<file path="src/rtl/pipeline_stall_ctrl.sv">
// Pipeline sequencing controller: load-use stalls, taken-branch flushes and
// data-memory wait stalls for the 5-stage core, plus performance counters.
module pipeline_stall_ctrl #(
   parameter int unsigned CNT_W       = 16,
   parameter int unsigned MEM_TIMEOUT = 64,
   parameter int unsigned TO_W        = 8
) (
   input  logic             clk,
   input  logic             rst,
   input  logic [4:0]       Rs1_D,
   input  logic [4:0]       Rs2_D,
   input  logic [4:0]       RD_E,
   input  logic             MemReadE,
   input  logic             PCSrcE,
   input  logic             mem_req_M,
   input  logic             mem_ready,
   output logic             StallF,
   output logic             StallD,
   output logic             StallE,
   output logic             StallM,
   output logic             FlushD,
   output logic             FlushE,
   output logic             FlushW,
   output logic             mem_timeout,
   output logic [CNT_W-1:0] stall_count,
   output logic [CNT_W-1:0] flush_count
);

   typedef enum logic [0:0] {StRun, StMemWait} state_e;

   localparam logic [TO_W-1:0]  TimeoutVal = TO_W'(MEM_TIMEOUT);
   localparam logic [CNT_W-1:0] CntMax     = '1;

   state_e            state_q, state_d;
   logic [TO_W-1:0]   wait_cnt_q, wait_cnt_d;
   logic              mem_timeout_q, mem_timeout_d;
   logic [CNT_W-1:0]  stall_count_q, stall_count_d;
   logic [CNT_W-1:0]  flush_count_q, flush_count_d;
   logic              load_use;
   logic              mem_stall;
   logic              branch_flush;

   always_comb begin
      load_use  = MemReadE && (RD_E != 5'd0) && ((RD_E == Rs1_D) || (RD_E == Rs2_D));
      mem_stall = (state_q == StRun) ? (mem_req_M && !mem_ready) : !mem_ready;

      StallF       = 1'b0;
      StallD       = 1'b0;
      StallE       = 1'b0;
      StallM       = 1'b0;
      FlushD       = 1'b0;
      FlushE       = 1'b0;
      FlushW       = 1'b0;
      branch_flush = 1'b0;

      // E is frozen during a memory wait, so branch and load-use re-present later.
      if (!rst) begin
         if (mem_stall) begin
            StallF = 1'b1;
            StallD = 1'b1;
            StallE = 1'b1;
            StallM = 1'b1;
            FlushW = 1'b1;
         end else if (PCSrcE) begin
            FlushD       = 1'b1;
            FlushE       = 1'b1;
            branch_flush = 1'b1;
         end else if (load_use) begin
            StallF = 1'b1;
            StallD = 1'b1;
            FlushE = 1'b1;
         end
      end
   end

   always_comb begin
      state_d = state_q;
      unique case (state_q)
         StRun:     if (mem_req_M && !mem_ready) state_d = StMemWait;
         StMemWait: if (mem_ready) state_d = StRun;
         default:   state_d = StRun;
      endcase

      // mem_stall is true exactly when the next state is MEM_WAIT.
      wait_cnt_d = '0;
      if (mem_stall) begin
         wait_cnt_d = (wait_cnt_q == TimeoutVal) ? wait_cnt_q : wait_cnt_q + 1'b1;
      end
      mem_timeout_d = mem_timeout_q || (mem_stall && (wait_cnt_d == TimeoutVal));

      stall_count_d = stall_count_q;
      if (StallF && (stall_count_q != CntMax)) begin
         stall_count_d = stall_count_q + 1'b1;
      end
      flush_count_d = flush_count_q;
      if (branch_flush && (flush_count_q != CntMax)) begin
         flush_count_d = flush_count_q + 1'b1;
      end
   end

   always_ff @(posedge clk) begin
      if (rst) begin
         state_q       <= StRun;
         wait_cnt_q    <= '0;
         mem_timeout_q <= 1'b0;
         stall_count_q <= '0;
         flush_count_q <= '0;
      end else begin
         state_q       <= state_d;
         wait_cnt_q    <= wait_cnt_d;
         mem_timeout_q <= mem_timeout_d;
         stall_count_q <= stall_count_d;
         flush_count_q <= flush_count_d;
      end
   end

   assign mem_timeout = mem_timeout_q;
   assign stall_count = stall_count_q;
   assign flush_count = flush_count_q;

endmodule

</file>
<file path="config.mk">
export PLATFORM = ihp-sg13g2
export DESIGN_NAME = pipeline_stall_ctrl
export DESIGN_NICKNAME = d
export VERILOG_FILES = /design/src/rtl/pipeline_stall_ctrl.sv
export SDC_FILE = /design/constraint.sdc
export NUM_CORES = 1
export LEC_CHECK = 0
export ABC_AREA = 1
export BUFFER_PORTS_ARGS = -buffer_cell sg13g2_buf_2
export CORE_MARGIN = 20
export CORE_UTILIZATION = 55
export DETAILED_ROUTE_END_ITERATION = 10
export GPL_TIMING_DRIVEN = 0
export PLACE_DENSITY = 0.82
export SLEW_MARGIN = 20
export SYNTH_ARGS = -nofsm -noshare
export SYNTH_HDL_FRONTEND = slang
export SYNTH_SLANG_ARGS = --single-unit
</file>
<file path="constraint.sdc">
create_clock -name clk -period 1.8 [get_ports clk]
set_input_delay 0.27 -clock clk [delete_from_list [all_inputs] [get_ports clk]]
set_output_delay 0.27 -clock clk [all_outputs]
set_load 0.005 [all_outputs]
</file>
### Yosys cells after proc, flatten, opt, wreduce, memory -nomap -nowiden

Cells that the tools add are included.

| storage, ports and cells | value |
|---|---|
| register bits | 42 |
| input bits | 21 |
| output and inout bits | 40 |
| logic and storage cells | 43 |

| operators by class | value |
|---|---|
| muxes and demuxes | 18 |
| bitwise operators | 1 |
| equal/unequal tests | 6 |
| reduce and logical (&&, ||, !) cells | 10 |
| add/sub/neg operators | 3 |

Operators with widths:

| kind | number |
|---|---|
| $add 16x1->16 const B | 2 |
| $ne 16x16->1 const B | 2 |
| $eq 8x7->1 const B | 2 |
| $mux 8 | 2 |
| $mux 1 | 15 |
| $eq 5x5->1 | 2 |
| $add 8x1->8 const B | 1 |
| $logic_and 1x1->1 | 6 |
| $reduce_bool 5->1 | 1 |
| $logic_or 1x1->1 | 2 |
| $pmux 1 s2 | 1 |
| $logic_not 1->1 | 1 |
| $not 1->1 | 1 |

### Longest topological paths before layout

Gate-level depths: netlist of the first run.

| logic depth | value |
|---|---|
| word-level depth | 8 |
| gate-level depth with buffers | 13 |
| mapped depth without buffers | 13 |

### Worst setup path after synthesis of the first run

OpenSTA, ideal clock, no wires.

| timing | value |
|---|---|
| kind | reg-to-reg |
| start | register stall_count_q[0] (netlist: stall_count[0]) |
| end | register stall_count_q[3] (netlist: stall_count[3]) |
| clock period less this slack | 1482 ps |
| data arrival time | 1366 ps |
| cell stages (with the launch flop) | 12 |
| library setup time | 116 ps |
| setup slack | 318 ps |
| path buffers | 2 |
| path through | dfrbpq_1 nand2_2 nor3_2 nand4_1 nor3_2 nand3_1 nor3_2 nand3_1 buf_4 buf_8 a21oi_2 and2_1 |

| between the ends | value |
|---|---|
| cells in the longest elaborated chain, start to end | 2 |

RTL lines:

| element | RTL line | RTL |
|---|---|---|
| start: declaration | 37 | `logic [CNT_W-1:0] stall_count_q, stall_count_d;` |
| start signal: assignment | 112 | `stall_count_q <= stall_count_d;` |
| branches (longest 2 deep; another with $add 16x1->16) | n/a |  |

Several ways; the timed one is not identified.
A chain may end at the register's enable or synchronous reset.

### Worst setup path in the final report of the first run

Ends and elaborated chain as after synthesis.

==> reports/summary.txt, run 1 <==
Outcome = finished clean
Overall power = 1.81 mW
Area growth syn-to-layout = 31.2%
Final count of pins violating max slew = 0
HP Class = in -> reg
Mapped Cells = 322
Die Y-Extent = 130 µm
1st-pass router iterations = 4
Non-Filler Instances = 482
Via/cell ratio = 5.20
WL Metal4 = 518 µm
Max clock buf depth = 2
Worst Max-Slew Pin Slew = 0.210 ns
Starting density of the core = 57.1%
Routed wire per std cell = 20.0 µm
N_diodes = 0
CTS Buf Count = 9
Largest net degree at the start of global routing = 9
Total gr overflow = 0
Worst Setup Path Type = reg -> reg
Share of cells above drive strength 1 = 20.3%
Routed Antenna Nets = 0
Fin Clk Skew = 0.00611 ns
Final hold slack = 0.254 ns
CP endpoint kind = flip-flop
Fin. Hold Viols = 0
Maximum VDD drop = 3530 µV
Fin area = 0.00585 mm²
Fillers = 379
Vias in the first global route = 2386
Routed wire length = 9650 µm
Global Route Usage Sum = 7.80%
Die area = 0.0169 mm²
Type of origin of the critical path = flip-flop
Initial antenna violation count = 0
Detailed Place HPWL = 7270 µm
Power per cell area = 310 mW/mm²
Critical Path RT = 1.92 ns
Worst-path clk slew = 0.05 ns
Critical Path AT = 1.83 ns
Worst Setup Slack, final = 0.0840 ns
Nets = 499
Port buffer count = 59
Fin crit share = 95.3%
Dpl cells = 433
Synth Cell Area = 0.00446 mm²
Post-synthesis register bit count = 42
Max Clk Rate = 583 MHz
Syn avg cell area = 13.8 µm²
DRC Markers = 0
Ys Warns = 1
Root Buffer = buf_4
CTS tree = built
First-pass GRT wire length = 14900 µm
Setup TNS = 0 ns
Number of hold-repair buffers added at the cts stage = 0
Distinct cells, synth = 23
Die W = 130 µm
Routability congestion estimate = 0.509
Core footprint = 0.00780 mm²
Vias after detailed routing = 2507
Row Count = 23
Slew headroom = 91.6%
R2R depth = 13
Setup Viol. Count Final = 0
Pins over their fanout limit = 0
Worst-Skew Late Latency = 0.23 ns
DR WL Metal3 = 3600 µm
Fin util = 74.9%
Min cycle time layout = 1.72 ns
Lkg Pwr = 148 nW
Post-Place Worst Slack = -0.250 ns
Crit-path max FO = 8
Max_cap viols = 0
Ports = 61
Worst reg-to-reg setup slack = 0.08 ns
Seq/Total Area, Yosys = 46.2%
Initial drt markers = 181
Wl on Metal2 = 5530 µm
DP Area = 0.00537 mm²
Hold Path Cell Cnt = 3
# H-tree levels = 3
CTS Sinks = 42
Tapcell Cnt = 0
## per-layer routing
layer   up-vias  part of all wire (%)  global-route usage [%]
Metal1     1333                     -                       -
Metal4        0                   5.4                   0.138
Metal2     1080                    57                    22.5
Metal5        -                     0                       0
Metal3       94                    37                    10.3
## worst max-delay path, stage by stage (launching register included)
cell	delay, ns
dfrbpq_2	0.21
nand2_2	0.08
nor3_2	0.14
nand4_1	0.17
nor3_2	0.11
nand3_1	0.16
nor3_2	0.14
nand3_1	0.11
buf_4	0.10
buf_8	0.08
buf_8	0.07
buf_4	0.09
a21oi_2	0.06
and2_1	0.09
## cell usage in the layout (no fill, tap or decap), drive strengths merged, types with 6 or more instances in the layout
cell type and count:
buf 126, tiehi 42, xnor2 17, nand2 59
nor2b 10, nand4 6, inv 51, a21oi 35
nor3 14, nor2 41, dfrbpq 42, nand3 27
## synthesized netlist by cell type (all sizes together)
| library cell | count | area (µm²) |
|---|---|---|
| a21oi | 35 | 323 |
| nor3 | 14 | 163 |
| nand3 | 27 | 245 |
| inv | 45 | 245 |
| and2 | 2 | 18.1 |
| buf | 13 | 134 |
| nand4 | 6 | 65.3 |
| and4 | 1 | 14.5 |
| o21ai | 2 | 18.1 |
| nor4 | 4 | 43.5 |
| nor2 | 41 | 298 |
| tiehi | 1 | 7.26 |
| dfrbpq | 42 | 2060 |
| nand2 | 59 | 443 |
| xnor2 | 17 | 247 |
| nor2b | 10 | 90.7 |
| xor2 | 3 | 43.5 |
## power by group
part	switching, mW	total (mW)	internal (mW)
Combinational	0.0714	0.120	0.0484
Sequential	0.00512	1.28	1.27
Clock	0.221	0.415	0.194
## state kept, by name, indices dropped and copies added, names as in the netlist
| name | flops |
|---|---|
| wait_cnt_q | 8 |
| stall_count | 16 |
| mem_timeout | 1 |
| flush_count | 16 |
| state_q | 1 |
## final timing paths
path	start	endpoint
setup / recovery	stall_count[0]$_SDFFE_PP0P_	stall_count[3]$_SDFFE_PP0P_
hold / removal	rst	stall_count[3]$_SDFFE_PP0P_
setup reg to reg	stall_count[0]$_SDFFE_PP0P_	stall_count[3]$_SDFFE_PP0P_
hold reg to reg	wait_cnt_q[0]$_SDFF_PP0_	wait_cnt_q[0]$_SDFF_PP0_
## cells by family after synthesis
logic type,count (synthesis),share of synthesized area (%)
compound gates,37,7.65
xor+xnor,20,6.51
buf+inv,58,8.51
flops,42,46.2
other cells,1,0.163
simple gates,164,31.0
## repair_timing
item,in CTS,in global routing
endpoints found under the setup margin,26,25
endpoints found under the hold margin,0,0
gates resized for setup,10,10
pin swaps,9,16
setup buffers,24,15
## final cells by class
class / instances / area [µm²] / share of cell area, %
Tie cell: 42 / 305 / 5.21
Inverter: 45 / 250 / 4.28
Timing Repair Buffer: 104 / 900 / 15.4
Clock buffer: 9 / 131 / 2.23
Multi-Input combinational cell: 221 / 2030 / 34.7
Sequential cell: 42 / 2070 / 35.4
Buffer: 13 / 134 / 2.30
Clock inverter: 6 / 32.7 / 0.559
(Power assumes the default switching activity.)
==> run 2, diff against run 1 <==
==> constraint.sdc (replaced) <==
create_clock -name clk -period 1.9 [get_ports clk]
set_input_delay 0.285 -clock clk [delete_from_list [all_inputs] [get_ports clk]]
set_output_delay 0.285 -clock clk [all_outputs]
set_load 0.005 [all_outputs]
==> run 2 against run 1 <==
Against the previous run:
- global-route usage about the same
- first-iteration DRC count is 13% lower
- die area is the same
- combinational power shrank 7%
- critical path depth did not move
- flip-flop and latch count is the same
- critical endpoint unchanged
- wire length fell by 0.18%
- via count grew 0.28%
- cell area shrank 0.68%
==> reports/summary.txt, run 2 (synthesized netlist as in run 1, its figures left out) <==
Outcome = finished clean
Commonest non-fill, non-tap cell in the layout = buf_2
Vias in the first global route = 2358
Top delay family on crit path = simple AND/OR/NAND/NOR gates
Core footprint = 0.00780 mm²
Fin crit share = 96.8%
Fin. Hold Viols = 0
Type of origin of the critical path = flip-flop
Worst-path cell chain = nand2_2 > nor3_2 > nand4_1 > nor3_2 > nand3_1 > nor3_2 > nand3_1 > buf_4 > buf_4 > buf_8 > buf_4 > a21oi_2 > and2_1
1st-pass router iterations = 4
Worst-Skew Late Latency = 0.23 ns
N_diodes = 0
Worst Setup Path Type = reg -> reg
Port buffer count = 59
Routability congestion estimate = 0.509
Max incr delay on CP = 0.22 ns
Maximum VDD drop = 3370 µV
Slew headroom = 91.8%
Hold Path Cell Cnt = 3
Die area = 0.0169 mm²
CP Buf/Inv Count = 4
Root Buffer = buf_4
Lkg Pwr = 150 nW
Number of hold-repair buffers added at the cts stage = 0
DRC Markers = 0
First-pass GRT wire length = 14900 µm
Final count of pins violating max slew = 0
Initial antenna violation count = 0
Vias after detailed routing = 2514
DP Area = 0.00537 mm²
CP endpoint kind = flip-flop
Global Route Usage Sum = 7.78%
Power per cell area = 296 mW/mm²
HP Class = in -> reg
Tapcell Cnt = 0
CTS Sinks = 42
Die W = 130 µm
Max_cap viols = 0
Nets = 496
Row Count = 23
Largest net degree at the start of global routing = 9
CP Depth = 13
Ports = 61
Detailed Place HPWL = 7270 µm
Post-Place Worst Slack = -0.150 ns
Final hold slack = 0.274 ns
Area growth syn-to-layout = 30.3%
Worst path slowest cell = dfrbpq_2
Fin area = 0.00581 mm²
Routed Antenna Nets = 0
Starting density of the core = 57.1%
Routed wire length = 9630 µm
Via/cell ratio = 5.25
Crit-path max FO = 8
Worst-path clk slew = 0.05 ns
CTS tree = built
Routed wire per std cell = 20.1 µm
# H-tree levels = 3
Max clock buf depth = 2
Worst Max-Slew Pin Slew = 0.205 ns
R2R depth = 13
Min cycle time layout = 1.84 ns
Fin util = 74.4%
Critical Path AT = 1.95 ns
Initial drt markers = 158
Total gr overflow = 0
Share of cells above drive strength 1 = 20.0%
Max Clk Rate = 544 MHz
Critical Path RT = 2.01 ns
Worst Setup Slack, final = 0.0604 ns
Fin Clk Skew = 0.00648 ns
CTS Buf Count = 9
Pins over their fanout limit = 0
Setup Viol. Count Final = 0
Die Y-Extent = 130 µm
Most frequent cells in the layout = buf_2, nand2_1, inv_1
## run 2: cell count changes in the layout (fill, tap and decap cells not counted)
cell / delta
buf_1: -4
buf_2: +2
buf_8: -1
inv_1: +3
inv_2: -3
## run 2: cell type report
cell class                      instances  area (µm²)
Inverter                               45         245
Clock inverter                          6        32.7
Fill cell                             383        2000
Clock buffer                            9         131
Buffer                                 13         134
Multi-Input combinational cell        221        2030
Sequential cell                        42        2070
Tie cell                               42         305
Timing Repair Buffer                  101         865
## run 2: routing by layer
metal / wire length [µm] / up-vias / GRT usage (%)
Metal5: 0 / - / 0
Metal4: 606 / 0 / 0
Metal3: 3560 / 106 / 10.2
Metal2: 5470 / 1079 / 22.7
Metal1: - / 1329 / -
## run 2: final timing paths
path,start,end,slack [ns]
max,stall_count[0]$_SDFFE_PP0P_,stall_count[3]$_SDFFE_PP0P_,0.06
min,rst,stall_count[3]$_SDFFE_PP0P_,0.27
max reg2reg,stall_count[0]$_SDFFE_PP0P_,stall_count[3]$_SDFFE_PP0P_,0.06
min reg2reg,wait_cnt_q[0]$_SDFF_PP0_,wait_cnt_q[0]$_SDFF_PP0_,0.28
## run 2: timing repair
item / 4_1_cts / 5_1_grt
endpoints found under the setup margin: 18 / 18
resized for setup: 5 / 11
pin swaps: 5 / 15
setup buffers: 19 / 16
## run 2: per-stage QoR
stage / power, mW / TNS [ns] / instances
after floorplan: 1.29 / 0 / 363
after global placement: 1.33 / 0 / 422
after detailed placement: 1.33 / -1.65 / 433
after CTS: 1.73 / 0 / 467
after global routing: 1.78 / -0.116 / 479
final: 1.72 / 0 / 479
## run 2: worst register-to-register path, delay by kind of cell (launching register included)
family / cells / stage delay (ns)
simple gates: 8 / 1.08
buf+inv: 4 / 0.36
flops: 1 / 0.22
compound gates: 1 / 0.07
## run 2: report_power, final
part	internal [mW]	switching (mW)
logic	0.0457	0.0665
clock network	0.184	0.210
registers	1.21	0.00583
total	1.44	0.282
